**src/rtl/wb_axil_bridge_pkg.sv**
```systemverilog
// rtl/wb_axil_bridge_pkg.sv - shared encodings for the Wishbone to AXI4-Lite bridge
package wb_axil_bridge_pkg;

  typedef enum logic [2:0] {
    ST_IDLE  = 3'd0,
    ST_WADDR = 3'd1,
    ST_WRESP = 3'd2,
    ST_RADDR = 3'd3,
    ST_RDATA = 3'd4,
    ST_DONE  = 3'd5
  } state_t;

  localparam int         CTRL_EN_BIT   = 0;
  localparam logic [1:0] AXI_RESP_OKAY = 2'b00;
  localparam int         ERR_CNT_WIDTH = 8;

  function automatic logic [ERR_CNT_WIDTH-1:0] sat_inc(input logic [ERR_CNT_WIDTH-1:0] v);
    return (v == '1) ? v : v + 1'b1;
  endfunction

endpackage

```
**src/rtl/wb_axil_bridge_if.sv**
```systemverilog
// rtl/wb_axil_bridge_if.sv - Wishbone pipelined slave and AXI4-Lite master signal bundle
interface wb_axil_bridge_if #(
  parameter int ADDR_WIDTH    = 32,
  parameter int DATA_WIDTH    = 32,
  parameter int WB_ADDR_WIDTH = 30
);
  logic                     wb_cyc;
  logic                     wb_stb;
  logic                     wb_we;
  logic [WB_ADDR_WIDTH-1:0] wb_adr;
  logic [DATA_WIDTH-1:0]    wb_dat_w;
  logic [DATA_WIDTH/8-1:0]  wb_sel;
  logic [DATA_WIDTH-1:0]    wb_dat_r;
  logic                     wb_ack;
  logic                     wb_stall;

  logic [ADDR_WIDTH-1:0]    m_axi_awaddr;
  logic [2:0]               m_axi_awprot;
  logic                     m_axi_awvalid;
  logic                     m_axi_awready;
  logic [DATA_WIDTH-1:0]    m_axi_wdata;
  logic [DATA_WIDTH/8-1:0]  m_axi_wstrb;
  logic                     m_axi_wvalid;
  logic                     m_axi_wready;
  logic [1:0]               m_axi_bresp;
  logic                     m_axi_bvalid;
  logic                     m_axi_bready;
  logic [ADDR_WIDTH-1:0]    m_axi_araddr;
  logic [2:0]               m_axi_arprot;
  logic                     m_axi_arvalid;
  logic                     m_axi_arready;
  logic [DATA_WIDTH-1:0]    m_axi_rdata;
  logic [1:0]               m_axi_rresp;
  logic                     m_axi_rvalid;
  logic                     m_axi_rready;

  // Bridge side: Wishbone slave, AXI master.
  modport master (
    input  wb_cyc, wb_stb, wb_we, wb_adr, wb_dat_w, wb_sel,
    output wb_dat_r, wb_ack, wb_stall,
    output m_axi_awaddr, m_axi_awprot, m_axi_awvalid,
    input  m_axi_awready,
    output m_axi_wdata, m_axi_wstrb, m_axi_wvalid,
    input  m_axi_wready,
    input  m_axi_bresp, m_axi_bvalid,
    output m_axi_bready,
    output m_axi_araddr, m_axi_arprot, m_axi_arvalid,
    input  m_axi_arready,
    input  m_axi_rdata, m_axi_rresp, m_axi_rvalid,
    output m_axi_rready
  );

  // Environment side: Wishbone master, AXI slave.
  modport slave (
    output wb_cyc, wb_stb, wb_we, wb_adr, wb_dat_w, wb_sel,
    input  wb_dat_r, wb_ack, wb_stall,
    input  m_axi_awaddr, m_axi_awprot, m_axi_awvalid,
    output m_axi_awready,
    input  m_axi_wdata, m_axi_wstrb, m_axi_wvalid,
    output m_axi_wready,
    output m_axi_bresp, m_axi_bvalid,
    input  m_axi_bready,
    input  m_axi_araddr, m_axi_arprot, m_axi_arvalid,
    output m_axi_arready,
    output m_axi_rdata, m_axi_rresp, m_axi_rvalid,
    input  m_axi_rready
  );

endinterface

```
**src/rtl/wb_axil_bridge.sv**
```systemverilog
// rtl/wb_axil_bridge.sv - single-outstanding Wishbone pipelined to AXI4-Lite master bridge
module wb_axil_bridge
  import wb_axil_bridge_pkg::*;
#(
  parameter int ADDR_WIDTH    = 32,
  parameter int DATA_WIDTH    = 32,
  parameter int WB_ADDR_WIDTH = 30
) (
  input  logic                     aclk,
  input  logic                     areset,
  input  logic [DATA_WIDTH-1:0]    ctrl_reg,
  input  logic [ADDR_WIDTH-1:0]    base_reg,
  wb_axil_bridge_if.master         bus,
  output logic [ERR_CNT_WIDTH-1:0] err_count
);

  localparam int STRB_WIDTH = DATA_WIDTH / 8;

  state_t                   state_q, state_d;
  logic                     aw_valid_q, aw_valid_d;
  logic                     w_valid_q, w_valid_d;
  logic                     b_ready_q, b_ready_d;
  logic                     ar_valid_q, ar_valid_d;
  logic                     r_ready_q, r_ready_d;
  logic [ADDR_WIDTH-1:0]    aw_addr_q, aw_addr_d;
  logic [ADDR_WIDTH-1:0]    ar_addr_q, ar_addr_d;
  logic [DATA_WIDTH-1:0]    w_data_q, w_data_d;
  logic [STRB_WIDTH-1:0]    w_strb_q, w_strb_d;
  logic [DATA_WIDTH-1:0]    rd_data_q, rd_data_d;
  logic [ERR_CNT_WIDTH-1:0] err_q, err_d;

  logic                     accept;
  logic                     enabled;
  logic [WB_ADDR_WIDTH-1:0] req_word;
  logic [ADDR_WIDTH-1:0]    req_addr;
  logic                     unused_ctrl;

  assign accept      = bus.wb_cyc & bus.wb_stb & (state_q == ST_IDLE);
  assign enabled     = ctrl_reg[CTRL_EN_BIT];
  assign req_word    = bus.wb_adr;
  // Byte address wraps modulo 2^ADDR_WIDTH by construction of the sum width.
  assign req_addr    = base_reg + ADDR_WIDTH'({req_word, 2'b00});
  assign unused_ctrl = ^ctrl_reg;

  always_comb begin
    state_d    = state_q;
    aw_valid_d = aw_valid_q;
    w_valid_d  = w_valid_q;
    b_ready_d  = b_ready_q;
    ar_valid_d = ar_valid_q;
    r_ready_d  = r_ready_q;
    aw_addr_d  = aw_addr_q;
    ar_addr_d  = ar_addr_q;
    w_data_d   = w_data_q;
    w_strb_d   = w_strb_q;
    rd_data_d  = rd_data_q;
    err_d      = err_q;

    unique case (state_q)
      ST_IDLE: begin
        if (accept) begin
          if (!enabled) begin
            state_d   = ST_DONE;
            rd_data_d = '0;
            err_d     = sat_inc(err_q);
          end else if (bus.wb_we) begin
            state_d    = ST_WADDR;
            aw_valid_d = 1'b1;
            w_valid_d  = 1'b1;
            aw_addr_d  = req_addr;
            w_data_d   = bus.wb_dat_w;
            w_strb_d   = bus.wb_sel;
          end else begin
            state_d    = ST_RADDR;
            ar_valid_d = 1'b1;
            ar_addr_d  = req_addr;
          end
        end
      end
      ST_WADDR: begin
        // A low valid in WADDR means that channel's handshake already happened.
        if (aw_valid_q && bus.m_axi_awready) aw_valid_d = 1'b0;
        if (w_valid_q && bus.m_axi_wready)   w_valid_d  = 1'b0;
        if (!aw_valid_d && !w_valid_d) begin
          state_d   = ST_WRESP;
          b_ready_d = 1'b1;
        end
      end
      ST_WRESP: begin
        if (bus.m_axi_bvalid) begin
          state_d   = ST_DONE;
          b_ready_d = 1'b0;
          if (bus.m_axi_bresp != AXI_RESP_OKAY) err_d = sat_inc(err_q);
        end
      end
      ST_RADDR: begin
        if (bus.m_axi_arready) begin
          state_d    = ST_RDATA;
          ar_valid_d = 1'b0;
          r_ready_d  = 1'b1;
        end
      end
      ST_RDATA: begin
        if (bus.m_axi_rvalid) begin
          state_d   = ST_DONE;
          r_ready_d = 1'b0;
          rd_data_d = bus.m_axi_rdata;
          if (bus.m_axi_rresp != AXI_RESP_OKAY) err_d = sat_inc(err_q);
        end
      end
      ST_DONE: state_d = ST_IDLE;
      default: state_d = ST_IDLE;
    endcase
  end

  always_ff @(posedge aclk) begin
    if (areset) begin
      state_q    <= ST_IDLE;
      aw_valid_q <= 1'b0;
      w_valid_q  <= 1'b0;
      b_ready_q  <= 1'b0;
      ar_valid_q <= 1'b0;
      r_ready_q  <= 1'b0;
      aw_addr_q  <= '0;
      ar_addr_q  <= '0;
      w_data_q   <= '0;
      w_strb_q   <= '0;
      rd_data_q  <= '0;
      err_q      <= '0;
    end else begin
      state_q    <= state_d;
      aw_valid_q <= aw_valid_d;
      w_valid_q  <= w_valid_d;
      b_ready_q  <= b_ready_d;
      ar_valid_q <= ar_valid_d;
      r_ready_q  <= r_ready_d;
      aw_addr_q  <= aw_addr_d;
      ar_addr_q  <= ar_addr_d;
      w_data_q   <= w_data_d;
      w_strb_q   <= w_strb_d;
      rd_data_q  <= rd_data_d;
      err_q      <= err_d;
    end
  end

  // Ack is withheld when the master has abandoned the cycle.
  assign bus.wb_ack        = (state_q == ST_DONE) & bus.wb_cyc;
  assign bus.wb_stall      = (state_q != ST_IDLE);
  assign bus.wb_dat_r      = rd_data_q;
  assign bus.m_axi_awaddr  = aw_addr_q;
  assign bus.m_axi_awprot  = 3'b000;
  assign bus.m_axi_awvalid = aw_valid_q;
  assign bus.m_axi_wdata   = w_data_q;
  assign bus.m_axi_wstrb   = w_strb_q;
  assign bus.m_axi_wvalid  = w_valid_q;
  assign bus.m_axi_bready  = b_ready_q;
  assign bus.m_axi_araddr  = ar_addr_q;
  assign bus.m_axi_arprot  = 3'b000;
  assign bus.m_axi_arvalid = ar_valid_q;
  assign bus.m_axi_rready  = r_ready_q;
  assign err_count         = err_q;

endmodule

```
**src/flat_wrapper.sv**
```systemverilog
// flat-port wrapper written by rule: the top's interface ports become plain ports
module wb_axil_bridge_flat import wb_axil_bridge_pkg::*;
#(
  parameter int ADDR_WIDTH    = 32,
  parameter int DATA_WIDTH    = 32,
  parameter int WB_ADDR_WIDTH = 30
)
  (aclk, areset, ctrl_reg, base_reg, err_count, bus_wb_cyc, bus_wb_stb, bus_wb_we, bus_wb_adr, bus_wb_dat_w, bus_wb_sel, bus_wb_dat_r, bus_wb_ack, bus_wb_stall, bus_m_axi_awaddr, bus_m_axi_awprot, bus_m_axi_awvalid, bus_m_axi_awready, bus_m_axi_wdata, bus_m_axi_wstrb, bus_m_axi_wvalid, bus_m_axi_wready, bus_m_axi_bresp, bus_m_axi_bvalid, bus_m_axi_bready, bus_m_axi_araddr, bus_m_axi_arprot, bus_m_axi_arvalid, bus_m_axi_arready, bus_m_axi_rdata, bus_m_axi_rresp, bus_m_axi_rvalid, bus_m_axi_rready);
  wb_axil_bridge_if #(.ADDR_WIDTH(ADDR_WIDTH), .DATA_WIDTH(DATA_WIDTH), .WB_ADDR_WIDTH(WB_ADDR_WIDTH)) bus_i ();
  input  logic aclk;
  input  logic areset;
  input  logic [DATA_WIDTH-1:0] ctrl_reg;
  input  logic [ADDR_WIDTH-1:0] base_reg;
  output logic [ERR_CNT_WIDTH-1:0] err_count;
  input wire logic [$bits(bus_i.wb_cyc)-1:0] bus_wb_cyc;
  input wire logic [$bits(bus_i.wb_stb)-1:0] bus_wb_stb;
  input wire logic [$bits(bus_i.wb_we)-1:0] bus_wb_we;
  input wire logic [$bits(bus_i.wb_adr)-1:0] bus_wb_adr;
  input wire logic [$bits(bus_i.wb_dat_w)-1:0] bus_wb_dat_w;
  input wire logic [$bits(bus_i.wb_sel)-1:0] bus_wb_sel;
  output wire logic [$bits(bus_i.wb_dat_r)-1:0] bus_wb_dat_r;
  output wire logic [$bits(bus_i.wb_ack)-1:0] bus_wb_ack;
  output wire logic [$bits(bus_i.wb_stall)-1:0] bus_wb_stall;
  output wire logic [$bits(bus_i.m_axi_awaddr)-1:0] bus_m_axi_awaddr;
  output wire logic [$bits(bus_i.m_axi_awprot)-1:0] bus_m_axi_awprot;
  output wire logic [$bits(bus_i.m_axi_awvalid)-1:0] bus_m_axi_awvalid;
  input wire logic [$bits(bus_i.m_axi_awready)-1:0] bus_m_axi_awready;
  output wire logic [$bits(bus_i.m_axi_wdata)-1:0] bus_m_axi_wdata;
  output wire logic [$bits(bus_i.m_axi_wstrb)-1:0] bus_m_axi_wstrb;
  output wire logic [$bits(bus_i.m_axi_wvalid)-1:0] bus_m_axi_wvalid;
  input wire logic [$bits(bus_i.m_axi_wready)-1:0] bus_m_axi_wready;
  input wire logic [$bits(bus_i.m_axi_bresp)-1:0] bus_m_axi_bresp;
  input wire logic [$bits(bus_i.m_axi_bvalid)-1:0] bus_m_axi_bvalid;
  output wire logic [$bits(bus_i.m_axi_bready)-1:0] bus_m_axi_bready;
  output wire logic [$bits(bus_i.m_axi_araddr)-1:0] bus_m_axi_araddr;
  output wire logic [$bits(bus_i.m_axi_arprot)-1:0] bus_m_axi_arprot;
  output wire logic [$bits(bus_i.m_axi_arvalid)-1:0] bus_m_axi_arvalid;
  input wire logic [$bits(bus_i.m_axi_arready)-1:0] bus_m_axi_arready;
  input wire logic [$bits(bus_i.m_axi_rdata)-1:0] bus_m_axi_rdata;
  input wire logic [$bits(bus_i.m_axi_rresp)-1:0] bus_m_axi_rresp;
  input wire logic [$bits(bus_i.m_axi_rvalid)-1:0] bus_m_axi_rvalid;
  output wire logic [$bits(bus_i.m_axi_rready)-1:0] bus_m_axi_rready;
  assign bus_i.wb_cyc = bus_wb_cyc;
  assign bus_i.wb_stb = bus_wb_stb;
  assign bus_i.wb_we = bus_wb_we;
  assign bus_i.wb_adr = bus_wb_adr;
  assign bus_i.wb_dat_w = bus_wb_dat_w;
  assign bus_i.wb_sel = bus_wb_sel;
  assign bus_wb_dat_r = bus_i.wb_dat_r;
  assign bus_wb_ack = bus_i.wb_ack;
  assign bus_wb_stall = bus_i.wb_stall;
  assign bus_m_axi_awaddr = bus_i.m_axi_awaddr;
  assign bus_m_axi_awprot = bus_i.m_axi_awprot;
  assign bus_m_axi_awvalid = bus_i.m_axi_awvalid;
  assign bus_i.m_axi_awready = bus_m_axi_awready;
  assign bus_m_axi_wdata = bus_i.m_axi_wdata;
  assign bus_m_axi_wstrb = bus_i.m_axi_wstrb;
  assign bus_m_axi_wvalid = bus_i.m_axi_wvalid;
  assign bus_i.m_axi_wready = bus_m_axi_wready;
  assign bus_i.m_axi_bresp = bus_m_axi_bresp;
  assign bus_i.m_axi_bvalid = bus_m_axi_bvalid;
  assign bus_m_axi_bready = bus_i.m_axi_bready;
  assign bus_m_axi_araddr = bus_i.m_axi_araddr;
  assign bus_m_axi_arprot = bus_i.m_axi_arprot;
  assign bus_m_axi_arvalid = bus_i.m_axi_arvalid;
  assign bus_i.m_axi_arready = bus_m_axi_arready;
  assign bus_i.m_axi_rdata = bus_m_axi_rdata;
  assign bus_i.m_axi_rresp = bus_m_axi_rresp;
  assign bus_i.m_axi_rvalid = bus_m_axi_rvalid;
  assign bus_m_axi_rready = bus_i.m_axi_rready;
  wb_axil_bridge #(.ADDR_WIDTH(ADDR_WIDTH), .DATA_WIDTH(DATA_WIDTH), .WB_ADDR_WIDTH(WB_ADDR_WIDTH)) u_core (.aclk(aclk), .areset(areset), .ctrl_reg(ctrl_reg), .base_reg(base_reg), .bus(bus_i), .err_count(err_count));
endmodule
```
**config.mk**
```make
export PLATFORM = asap7
export DESIGN_NAME = wb_axil_bridge_flat
export DESIGN_NICKNAME = d
export VERILOG_FILES = /design/src/rtl/wb_axil_bridge_pkg.sv /design/src/rtl/wb_axil_bridge_if.sv /design/src/rtl/wb_axil_bridge.sv /design/src/flat_wrapper.sv
export SDC_FILE = /design/constraint.sdc
export NUM_CORES = 1
export LEC_CHECK = 0
export ABC_CLOCK_PERIOD_IN_PS = 290
export BUFFER_PORTS_ARGS = -buffer_cell BUFx2_ASAP7_75t_R
export CAP_MARGIN = 10
export CORE_ASPECT_RATIO = 0.8
export CORE_MARGIN = 1
export CORE_UTILIZATION = 45
export CORNER = BC
export CTS_BUF_LIST = BUFx2_ASAP7_75t_R BUFx4_ASAP7_75t_R BUFx8_ASAP7_75t_R
export DETAILED_ROUTE_END_ITERATION = 6
export PLACE_DENSITY = 0.73
export SLEW_MARGIN = 20
export SYNTH_ARGS = -nofsm -noshare
export SYNTH_HDL_FRONTEND = slang
export SYNTH_SLANG_ARGS = --single-unit
```
**constraint.sdc**
```tcl
# times in ps, capacitances in fF
create_clock -name aclk -period 290 [get_ports aclk]
set_input_delay 29 -clock aclk [delete_from_list [all_inputs] [get_ports aclk]]
set_output_delay 29 -clock aclk [all_outputs]
set_load 3 [all_outputs]
```
# ---- Word-level counts from Yosys, hierarchy flattened
# Cells that the tools add are included.
dict set report word_totals {
  output_inout_bits 153
  ram_bits 0
  reg_bits 148
  mem_bits_ro 0
  n_memories 0
  latch_bits 0
}
dict set report op_classes {
  n_div 0
  n_mul 0
  n_bitwise 4
  n_reduce_logical 24
  muxes 40
  n_lt_le_gt_ge 0
  n_addsub 2
  n_shift 0
  eq_ne 17
}
# op count
set ops {}
lappend ops {{$mux 32} 3}
lappend ops {{$pmux 32 s2} 1}
lappend ops {{$mux 8} 7}
lappend ops {{$add 32x32->32} 1}
lappend ops {{$pmux 8 s3} 1}
lappend ops {{$mux 3} 6}
lappend ops {{$reduce_and 4->1} 4}
lappend ops {{$mux 1} 15}
lappend ops {{$pmux 3 s5} 1}
lappend ops {{$ne 2x2->1 const B} 7}
lappend ops {{$reduce_bool 2->1} 7}
lappend ops {{$pmux 1 s2} 5}
lappend ops {{$reduce_and 5->1} 2}
lappend ops {{$add 8x1->8 const B} 1}
lappend ops {{$eq 8x8->1 const B} 1}
lappend ops {{$ne 2x1->1 const B} 4}
lappend ops {{$reduce_and 7->1} 1}
lappend ops {{$eq 3x2->1 const B} 2}
lappend ops {{$eq 3x3->1 const B} 2}
lappend ops {{$reduce_and 3->1} 2}
lappend ops {{$reduce_bool 3->1} 2}
lappend ops {{$and 1x1->1} 3}
lappend ops {{$eq 3x1->1 const B} 1}
lappend ops {{$logic_and 1x1->1} 3}
lappend ops {{other kinds (4)} 5}

# ---- Logic depth before layout (Yosys ltp)
# Gate-level depths: netlist of run 1.
dict set report logic_depth {
  ltp_word 7
  depth_mapped 10
}

# ---- Worst setup path after synthesis of run 1
# No wires, ideal clock.
dict set report synth_timing {
  kind {reg-to-reg}
  start {register u_core.state_q[1]}
  end {register u_core.err_q[6] (netlist: u_core.err_count[6])}
  path_slack_ps 61.6
  period_less_slack_ps 228.4
  arrival_ps 213.4
  stages_incl_launch_ff 9
  required_time_ps 275.0
  path_cell_list {DFFHQNx1 BUFx3 NAND2x1 AOI211x1 OR5x1 OR2x2 OR3x1 XNOR2x1 AND2x2}
}
dict set report synth_via {
  elab_chain_cells 4
}
# element line
set synth_rtl {}
lappend synth_rtl {{start: declaration} wb_axil_bridge.sv:19} ;# state_t state_q, state_d;
lappend synth_rtl {{start signal: assignment} wb_axil_bridge.sv:131} ;# state_q <= state_d;
lappend synth_rtl {{$logic_not 3->1} {wb_axil_bridge.sv:38, wb_axil_bridge.sv:59}}
lappend synth_rtl {{$and 1x1->1} wb_axil_bridge.sv:38} ;# assign accept = bus.wb_cyc & bus.wb_stb & (state_q == ST_IDLE);
lappend synth_rtl {{$ne 2x1->1 (no source line)} --}
lappend synth_rtl {{$reduce_and 7->1 (no source line)} --}
lappend synth_rtl {{end signal: assignment} wb_axil_bridge.sv:142} ;# err_q <= err_d;
lappend synth_rtl {{end: declaration} wb_axil_bridge.sv:30} ;# logic [ERR_CNT_WIDTH-1:0] err_q, err_d;
# Several ways; a longest one is shown, not always the timed one.
# A chain may end at the register's enable or synchronous reset.

# ---- Final worst setup path of run 1
dict set report layout_timing {
  start {register u_core.state_q[0]}
  end {register u_core.aw_addr_q[27] (netlist: u_core.bus.m_axi_awaddr[27])}
}
dict set report layout_via {
  elab_chain_cells 3
}
# element line
set layout_rtl {}
lappend layout_rtl {{$logic_not 3->1 (*)} {wb_axil_bridge.sv:38, wb_axil_bridge.sv:59}}
lappend layout_rtl {{$and 1x1->1} wb_axil_bridge.sv:38}
lappend layout_rtl {{$reduce_and 4->1 (no source line) (*)} --}
lappend layout_rtl {{end signal: assignment} wb_axil_bridge.sv:137} ;# aw_addr_q <= aw_addr_d;
lappend layout_rtl {{end: declaration} wb_axil_bridge.sv:25} ;# logic [ADDR_WIDTH-1:0] aw_addr_q, aw_addr_d;
# Every way passes the cells marked *; elsewhere a longest branch is shown, timed or not.

==> results.cfg, run 1 <==
[status]
status = completed

[clock_tree]
cts_tree = built
clockRootBuffer = BUFx4
path_clk_slew_ps = 14
cts_resized = 0
cts.sinks = 148
cts_buffers = 17
h-tree-depth = 4
clock_latency_ps = 58
cts_buffer_depth = 2

[global_route]
grt_overflow = 0
grt_pass1_wl_microns = 4940
grt_util_all_layers_pct = 10.5
grt_pass1_vias = 9917
grt_max_degree = 64

[worst_setup_path]
cp_max_fo = 54
max_stage_delay_ps = 59
rrSetupSlack_ps = 31
cp_cell_sequence = AND4x1, BUFx6f, NAND2x2, NOR2x1, NAND2x1, OA22x2, OA211x2
critPathCaptureType = flip-flop
critPathBufInv = 1
startpoint = u_core.state_q[0]$_SDFFE_PP0P_
r2r-start = u_core.state_q[0]$_SDFFE_PP0P_
cp.required_ps = 340
cpLargestDelayFamily = simple AND/OR/NAND/NOR gates
arrival_ps = 309
slowest_stage = DFFHQNx1
criticalPathCategory = flip-flop to flip-flop
worstSetupStartpointType = flip-flop

[detailed_routing]
ant_nets = 0
first_iter_violations = 231
post-route-drc-count = 0
routedWlPerCell_microns = 2.09
routed_via_density = 7.02
drt-m2-wl_microns = 1300
route.vias.total = 10900
drt_pass1_iterations = 4
wl_m3_microns = 1410
drt-total-wl_microns = 3240
m4_wirelength_microns = 408

[sta]
drv_slew = 0
holdWs_ps = 2.73
slew_headroom_pct = 60.2
grt_setup_unrepaired = no
period_minus_slack_ps = 259
setup_violations = 0
hold_viol_final = 0
fin_crit_sh_pct = 89.4
skew_ps = 3.39
tightest_slew_ps = 127
tns_ps = 0
max_freq_mhz = 3860

[yosys]
yosys.area_share.adder_pct = 2.69
ys_warn_count = 1
synth_compound_area_share_pct = 25.9
synth_seq_cells = 148
synth_comb_area_leader = compound AO/OA/AOI/OAI gates
avgSynthCellArea_sq_um = 0.121
synth-xor-area-share_pct = 6.37
seq_area_frac_synth_pct = 33.3
synthCells = 1075
synth_cell_type_count = 42
syn_area_sq_um = 130
synth_ff_type = DFFHQNx1
synth_simple_gate_area_share_pct = 22.6
async_reset_ff_share_pct = 0

[cells_and_area]
drive_gt1_share_pct = 52.4
diodes = 0
fillCellCount = 1496
nets = 1607
syn_to_final_growth_pct = 25.5
final_util_pct = 57.9

[die]
start_util_pct = 46.2
coreArea_sq_um = 281
num_rows = 55
fp.dieW_microns = 21.0
io_pins = 329
design.die.area_sq_um = 360
die-height_microns = 17.2

[worst_hold_path]
hp-start = bus_wb_dat_w[29]
hp-class = input pin to flip-flop

[power]
finalPower_w = 0.00257
leakagePower_nw = 111
powerDensity_nw_per_um2 = 15800
ir_drop_mv = 7.26

[place]
hpwlAfterDp_microns = 2420
place.gp.congestion = 0.585
io_buffers = 291

[job]
drv_cap = 0
## worst min-delay path: cells and delay by family
| kind | cells | cell delay, ps |
|---|---|---|
| buffers and inverters | 2 | 22 |
| AO/OA/AOI/OAI | 1 | 21 |
## layout make-up
class	instances	area, sq um	area share [%]
tie cells	6	0.262	0.161
clock inverters	14	2.10	1.29
inverters	163	7.16	4.40
well taps	110	3.21	1.97
clock buffers	18	3.08	1.89
multi-input cells	700	74.5	45.8
flip-flops and latches	148	43.2	26.5
repair buffers	394	29.2	17.9
## synthesized netlist by cell type (5+ instances only)
cell / n / area share (%)
INVx1: 162 / 5.5
DFFHQNx1: 148 / 33
AO21x1: 135 / 9.1
AND2x2: 108 / 7.3
OA211x2: 83 / 7.5
BUFx2: 56 / 3.2
NOR2x1: 47 / 3.2
NAND2x1: 35 / 2.4
AND3x1: 29 / 2.0
XOR2x2: 29 / 3.6
OA21x2: 28 / 2.2
OR3x1: 27 / 1.8
MAJx2: 25 / 2.5
OR2x2: 23 / 1.6
XNOR2x2: 17 / 2.1
AND4x1: 13 / 1.0
AOI21x1: 12 / 1.1
OR4x1: 12 / 0.95
AOI211x1: 10 / 1.4
AO221x1: 9 / 1.0
AO32x1: 8 / 0.72
NAND3x1: 7 / 0.87
BUFx3: 6 / 0.41
NOR3x1: 6 / 0.74
OAI21x1: 6 / 0.54
OR5x1: 5 / 0.45
## placed cells by master, fill, tap and decap left out, types with 6 or more instances in the layout
cell,count
BUFx2,379
INVx1,161
DFFHQNx1,148
AO21x1,135
AND2x2,108
OA211x2,83
NOR2x1,47
NAND2x1,34
AND3x1,29
XOR2x2,29
OA21x2,28
OR3x1,27
MAJx2,25
OR2x2,23
XNOR2x2,17
BUFx8,17
AND4x1,13
OR4x1,12
AOI21x1,12
BUFx3,11
AOI211x1,10
AO221x1,9
AO32x1,8
NAND3x1,7
NOR3x1,6
OAI21x1,6
TIELOx1,6
## per-stage QoR
step / instance area (sq um) / setup slack, ps / instances
final: 163 / 30.6 / 1553
after global routing: 163 / 26.8 / 1553
after CTS: 162 / 33.8 / 1538
after detailed placement: 151 / 30.5 / 1433
after global placement: 151 / 30.8 / 1433
after floorplan: 130 / 61.6 / 1080
## worst paths after layout
check | endpoint | depth (start not counted)
setup / recovery | u_core.bus.m_axi_awaddr[27]$_SDFFE_PP0P_ | 7
hold / removal | u_core.bus.m_axi_wdata[29]$_SDFFE_PP0P_ | 3
setup reg to reg | u_core.bus.m_axi_awaddr[27]$_SDFFE_PP0P_ | 7
hold reg to reg | u_core.bus.m_axi_awaddr[11]$_SDFFE_PP0P_ | 2
## routing by layer
metal / share of wire [%] / global-route usage (%) / vias up
M1: - / - / 4326
M2: 40 / 25.6 / 5710
M3: 43 / 19.0 / 709
M4: 13 / 3.82 / 158
M5: 4.0 / 3.01 / 0
M6: 0 / 0 / 0
M7: 0 / 0 / -
## logic make-up (layout without fill, tap and decap cells)
kind of cell,count (synthesis),count (layout)
simple gates,316,316
buf+inv,226,589
compound gates,307,307
other cells,1,6
fa+ha+maj,26,26
xor+xnor,51,51
flops,148,148
## sequential cells by signal (all words and copies together), names as in the netlist
signal and cells:
u_core.bus.m_axi_araddr 32, u_core.bus.m_axi_arvalid 1, u_core.bus.m_axi_awaddr 32, u_core.bus.m_axi_awvalid 1
u_core.bus.m_axi_bready 1, u_core.bus.m_axi_rready 1, u_core.bus.m_axi_wdata 32, u_core.bus.m_axi_wstrb 4
u_core.bus.m_axi_wvalid 1, u_core.bus.wb_dat_r 32, u_core.err_count 8, u_core.state_q 3
## where the power goes
| part | leakage (nW) | switching (W) | internal [W] | total (W) |
|---|---|---|---|---|
| Sequential | 24.3 | 0.0000516 | 0.000894 | 0.000946 |
| Combinational | 83.3 | 0.000522 | 0.000444 | 0.000966 |
| Clock | 3.85 | 0.000345 | 0.000313 | 0.000658 |
| Total | 111 | 0.000919 | 0.00165 | 0.00257 |
## timing repair
item	in CTS	in global routing
hold endpoints to repair	75	15
setup endpoints to repair	0	0
hold buffers	73	15
setup buffers	0	0
Power figures use the tool's default switching activity.
==> run 2, diff against run 1 <==
- ABC_CLOCK_PERIOD_IN_PS: 290 -> 280
- clock period: 290 -> 280 ps (I/O delays scaled with it)
==> run 2 against run 1 <==
Critical path depth increased by 1. First-iteration DRC count grew 25%. Largest cell class unchanged. Global-route usage rose by 0.19 points. Power up 4.2%. Non-clock buffer count is 33 higher. Core utilization rose by 0.91 points. Sequential power grew 2%. Routed wire length increased by 1.8%. Setup slack improved by 5.4 ps. Register-to-register slack better by 5 ps. Die area stayed put. Critical path type unchanged.
==> results.cfg, run 2 (same netlist as run 1, synthesis figures left out) <==
[detailed_routing]
route.vias.total = 11200
drt-m2-wl_microns = 1300
routed_via_density = 7.08
wl_m3_microns = 1440
post-route-drc-count = 0
routedWlPerCell_microns = 2.08
drt_pass1_iterations = 3
ant_nets = 0
m4_wirelength_microns = 431
drt-total-wl_microns = 3300
first_iter_violations = 288

[worst_hold_path]
hp-class = input pin to flip-flop
hp-start = bus_m_axi_rdata[9]

[sta]
tns_ps = 0
grt_setup_unrepaired = no
setup_violations = 0
fin_crit_sh_pct = 87.1
tightest_slew_ps = 104
slew_headroom_pct = 67.4
skew_ps = 4.33
drv_slew = 0
period_minus_slack_ps = 244
worst_slack_ps = 36.0
max_freq_mhz = 4100
hold_viol_final = 0

[power]
comb_power_share_pct = 38.5
p_sw_share_pct = 35.8
leakagePower_nw = 113
ir_drop_mv = 6.96
netSwitchingPower_w = 0.000958
internal_power_w = 0.00172
sequentialPowerShare_pct = 36.0
powerDensity_nw_per_um2 = 16200
clkPwrFrac_pct = 25.5

[cells_and_area]
diodes = 0
nets = 1640
drive_gt1_share_pct = 53.5
fillCellCount = 1452
syn_to_final_growth_pct = 27.5
final_cell_mix = 404 x BUFx2, 161 x INVx1, 148 x DFFHQNx1
final_common_cell = BUFx2
multi_input_area_sq_um = 74.5
register_area_sq_um = 43.2

[clock_tree]
path_clk_slew_ps = 15
cts_tree = built
cts.sinks = 148
clock_latency_ps = 59
h-tree-depth = 4
cts_buffer_depth = 2
cts_buffers = 17
clockRootBuffer = BUFx4

[worst_setup_path]
cp_max_fo = 8
cp.required_ps = 335
criticalPathCategory = flip-flop to flip-flop
worstSetupStartpointType = flip-flop
arrival_ps = 299
r2r-start = u_core.state_q[2]$_SDFFE_PP0P_
startpoint = u_core.state_q[2]$_SDFFE_PP0P_
critPathCaptureType = flip-flop

[global_route]
grt_util_all_layers_pct = 10.7
grt_overflow = 0
grt_pass1_vias = 10100
grt_max_degree = 54
grt_pass1_wl_microns = 5010

[die]
die-height_microns = 17.2
start_util_pct = 46.2
fp.dieW_microns = 21.0
coreArea_sq_um = 281
design.die.area_sq_um = 360
num_rows = 55
io_pins = 329

[job]
drv_cap = 0

[place]
hpwlAfterDp_microns = 2470
io_buffers = 291
preCtsSetupSlack_ps = 20.1
place.gp.congestion = 0.576

[status]
status = completed
run 2: final timing paths:
check | end | slack [ps] | depth (start not counted)
worst min register to register | u_core.bus.m_axi_araddr[15]$_SDFFE_PP0P_ | 46 | 2
worst max-delay path | u_core.err_count[6]$_SDFFE_PP0P_ | 36 | 8
worst min-delay path | u_core.bus.wb_dat_r[9]$_SDFFE_PP0P_ | 5 | 4
worst max register to register | u_core.err_count[6]$_SDFFE_PP0P_ | 36 | 8
run 2: metal layers:
metal	vias to the layer above	share of wire, %	global-route usage [%]
M7	-	0	0
M6	0	0	0
M5	0	3.7	3.08
M4	171	13	3.46
M3	811	44	19.6
M2	5848	39	26.2
M1	4391	-	-
run 2: through the flow:
| step | utilization (%) | cells | hold slack, ps | power, W | area, sq um |
|---|---|---|---|---|---|
| floorplan | - | 1080 | 38.0 | 0.00178 | 130 |
| global placement | 54.0 | 1441 | 45.2 | 0.00198 | 152 |
| detailed placement | 54.0 | 1441 | 45.2 | 0.00198 | 152 |
| CTS | 58.7 | 1580 | 0.000132 | 0.00268 | 165 |
| global route | 58.9 | 1586 | 1.26 | 0.00275 | 165 |
| finish | 58.9 | 1586 | 4.68 | 0.00268 | 165 |
run 2: area by class of cell:
type | count | area share, %
clock inverters | 14 | 1.39
multi-input cells | 700 | 45.1
tie cells | 6 | 0.159
repair buffers | 427 | 19.1
flip-flops and latches | 148 | 26.1
clock buffers | 18 | 1.86
well taps | 110 | 1.94
inverters | 163 | 4.33
run 2: worst max-delay path, cell delays in order (launching register included):
cell and delay, ps:
DFFHQNx1 48, BUFx3 23, INVx2 13, AOI211x1 23, OR5x1 50, OR2x2 28
OR3x1 25, XNOR2x1 16, AND2x2 14
run 2: power by group through the flow:
| stage | clock network [W] | registers (W) | logic, W |
|---|---|---|---|
| 6_report | 0.000684 | 0.000964 | 0.00103 |
| 5_1_grt | 0.000711 | 0.000967 | 0.00107 |
| 4_1_cts | 0.000688 | 0.000964 | 0.00103 |
| 3_5_place_dp | 0 | 0.000992 | 0.000990 |
| 3_3_place_gp | 0 | 0.000991 | 0.000987 |
| 2_1_floorplan | 0 | 0.000989 | 0.000790 |
run 2: what timing repair did:
item | in CTS | in global routing
gates resized for setup | 0 | 0
endpoints found under the hold margin | 75 | 6
setup buffers | 0 | 0
hold buffers | 107 | 6
==> run 3, diff against run 2 <==
- GPL_TIMING_DRIVEN: default -> 0
==> run 3 against run 2 <==
Via count up 2.7%. Non-clock buffer count up 37. Clock skew down 0.92 ps. Die area unchanged. Cell area up 1.4%. Power up 1.1%. Critical path type unchanged.
==> results.cfg, run 3 (same netlist as run 1, synthesis figures left out) <==
[status]
status = completed

[global_route]
grt_pass1_vias = 10400
grtUsagem2_pct = 27.7
grt_pass1_wl_microns = 5230
use_m4_pct = 3.57
busiest_layer = M2
grt_util_all_layers_pct = 11.3
grt_overflow = 0
globalRoutem3Util_pct = 20.4
grt_max_degree = 17

[cells_and_area]
register_area_sq_um = 43.2
syn_to_final_growth_pct = 29.3
final_cell_mix = 457 x BUFx2, 162 x INVx1, 148 x DFFHQNx1
multi_input_area_sq_um = 74.4
nets = 1677
drive_gt1_share_pct = 54.5
fillCellCount = 1498
diodes = 0
final_common_cell = BUFx2

[place]
hpwlAfterDp_microns = 2710
io_buffers = 289
place.gp.congestion = 0.595

[detailed_routing]
routed_via_density = 7.10
ant_nets = 0
post-route-drc-count = 0
drt_pass1_iterations = 4
drt-total-wl_microns = 3510
first_iter_violations = 264
routedWlPerCell_microns = 2.16
route.vias.total = 11500

[worst_setup_path]
arrival_ps = 290
cp.required_ps = 330
worstSetupStartpointType = flip-flop
rrSetupSlack_ps = 40
criticalPathCategory = flip-flop to flip-flop
cp_max_fo = 10
critPathCaptureType = flip-flop

[die]
start_util_pct = 46.2
design.die.area_sq_um = 360
coreArea_sq_um = 281
num_rows = 55
io_pins = 329
die-height_microns = 17.2
fp.dieW_microns = 21.0

[clock_tree]
h-tree-depth = 4
clockRootBuffer = BUFx4
clock_latency_ps = 59
cts_buffer_depth = 2
cts_setup_buffers = 0
cts_buffers = 17
path_clk_slew_ps = 14
cts_resized = 0
cts_tree = built
cts.sinks = 148
cts_hold_buf = 95

[sta]
skew_ps = 3.42
grt_setup_unrepaired = no
setup_violations = 0
tightest_slew_ps = 57.7
period_minus_slack_ps = 240
slew_headroom_pct = 82.0
holdWs_ps = 3.24
fin_crit_sh_pct = 85.8
max_freq_mhz = 4160
tns_ps = 0
hold_viol_final = 0
drv_slew = 0

[power]
leakagePower_nw = 115
ir_drop_mv = 6.41
finalPower_w = 0.00271
powerDensity_nw_per_um2 = 16200

[job]
drv_cap = 0

[worst_hold_path]
hp-class = input pin to flip-flop
[run 3: final timing paths]
path,cells after the start,startpoint,end
setup reg to reg,8,u_core.state_q[2]$_SDFFE_PP0P_,u_core.bus.m_axi_araddr[13]$_SDFFE_PP0P_
setup / recovery,8,u_core.state_q[2]$_SDFFE_PP0P_,u_core.bus.m_axi_araddr[13]$_SDFFE_PP0P_
hold / removal,4,bus_m_axi_wready,u_core.bus.m_axi_wvalid$_SDFFE_PP0P_
hold reg to reg,2,u_core.bus.m_axi_araddr[11]$_SDFFE_PP0P_,u_core.bus.m_axi_araddr[11]$_SDFFE_PP0P_
[run 3: per-layer routing]
metal / routed length, microns / vias to the layer above / share of wire, %
M1: - / 4464 / -
M2: 1360 / 5975 / 39
M3: 1520 / 902 / 43
M4: 474 / 186 / 14
M5: 156 / 2 / 4.4
M6: 0 / 0 / 0
M7: 0 / - / 0
[run 3: critical path: stages, from the launching register on]
cell and delay, ps:
DFFHQNx1 36, BUFx3 20, AND4x1 23, BUFx3 19, AND4x1 24, BUFx2 25
BUFx2 30, BUFx3 27, OA211x2 23
[run 3: cell type report]
| type | count | area share (%) |
|---|---|---|
| tap | 110 | 1.91 |
| inverter | 163 | 4.26 |
| sequential | 148 | 25.8 |
| clock inverter | 14 | 1.35 |
| timing repair buffer | 401 | 17.4 |
| tie | 6 | 0.157 |
| clock buffer | 18 | 1.84 |
| multi-input combinational | 700 | 44.4 |
| buffer | 63 | 2.84 |
[run 3: report_power, final]
| group | switching, W | internal (W) |
|---|---|---|
| Sequential | 0.0000389 | 0.000925 |
| Combinational | 0.000572 | 0.000486 |
| Clock | 0.000363 | 0.000322 |
| Total | 0.000974 | 0.00173 |
[run 3: through the flow]
step | util [%] | setup WS [ps] | cell area, sq um | cells
after floorplan | - | 51.6 | 130 | 1080
after global placement | 54.9 | 21.1 | 154 | 1479
after detailed placement | 54.9 | 18.8 | 154 | 1479
after CTS | 59.3 | 41.6 | 166 | 1606
after global routing | 59.7 | 33.8 | 168 | 1623
final | 59.7 | 39.9 | 168 | 1623
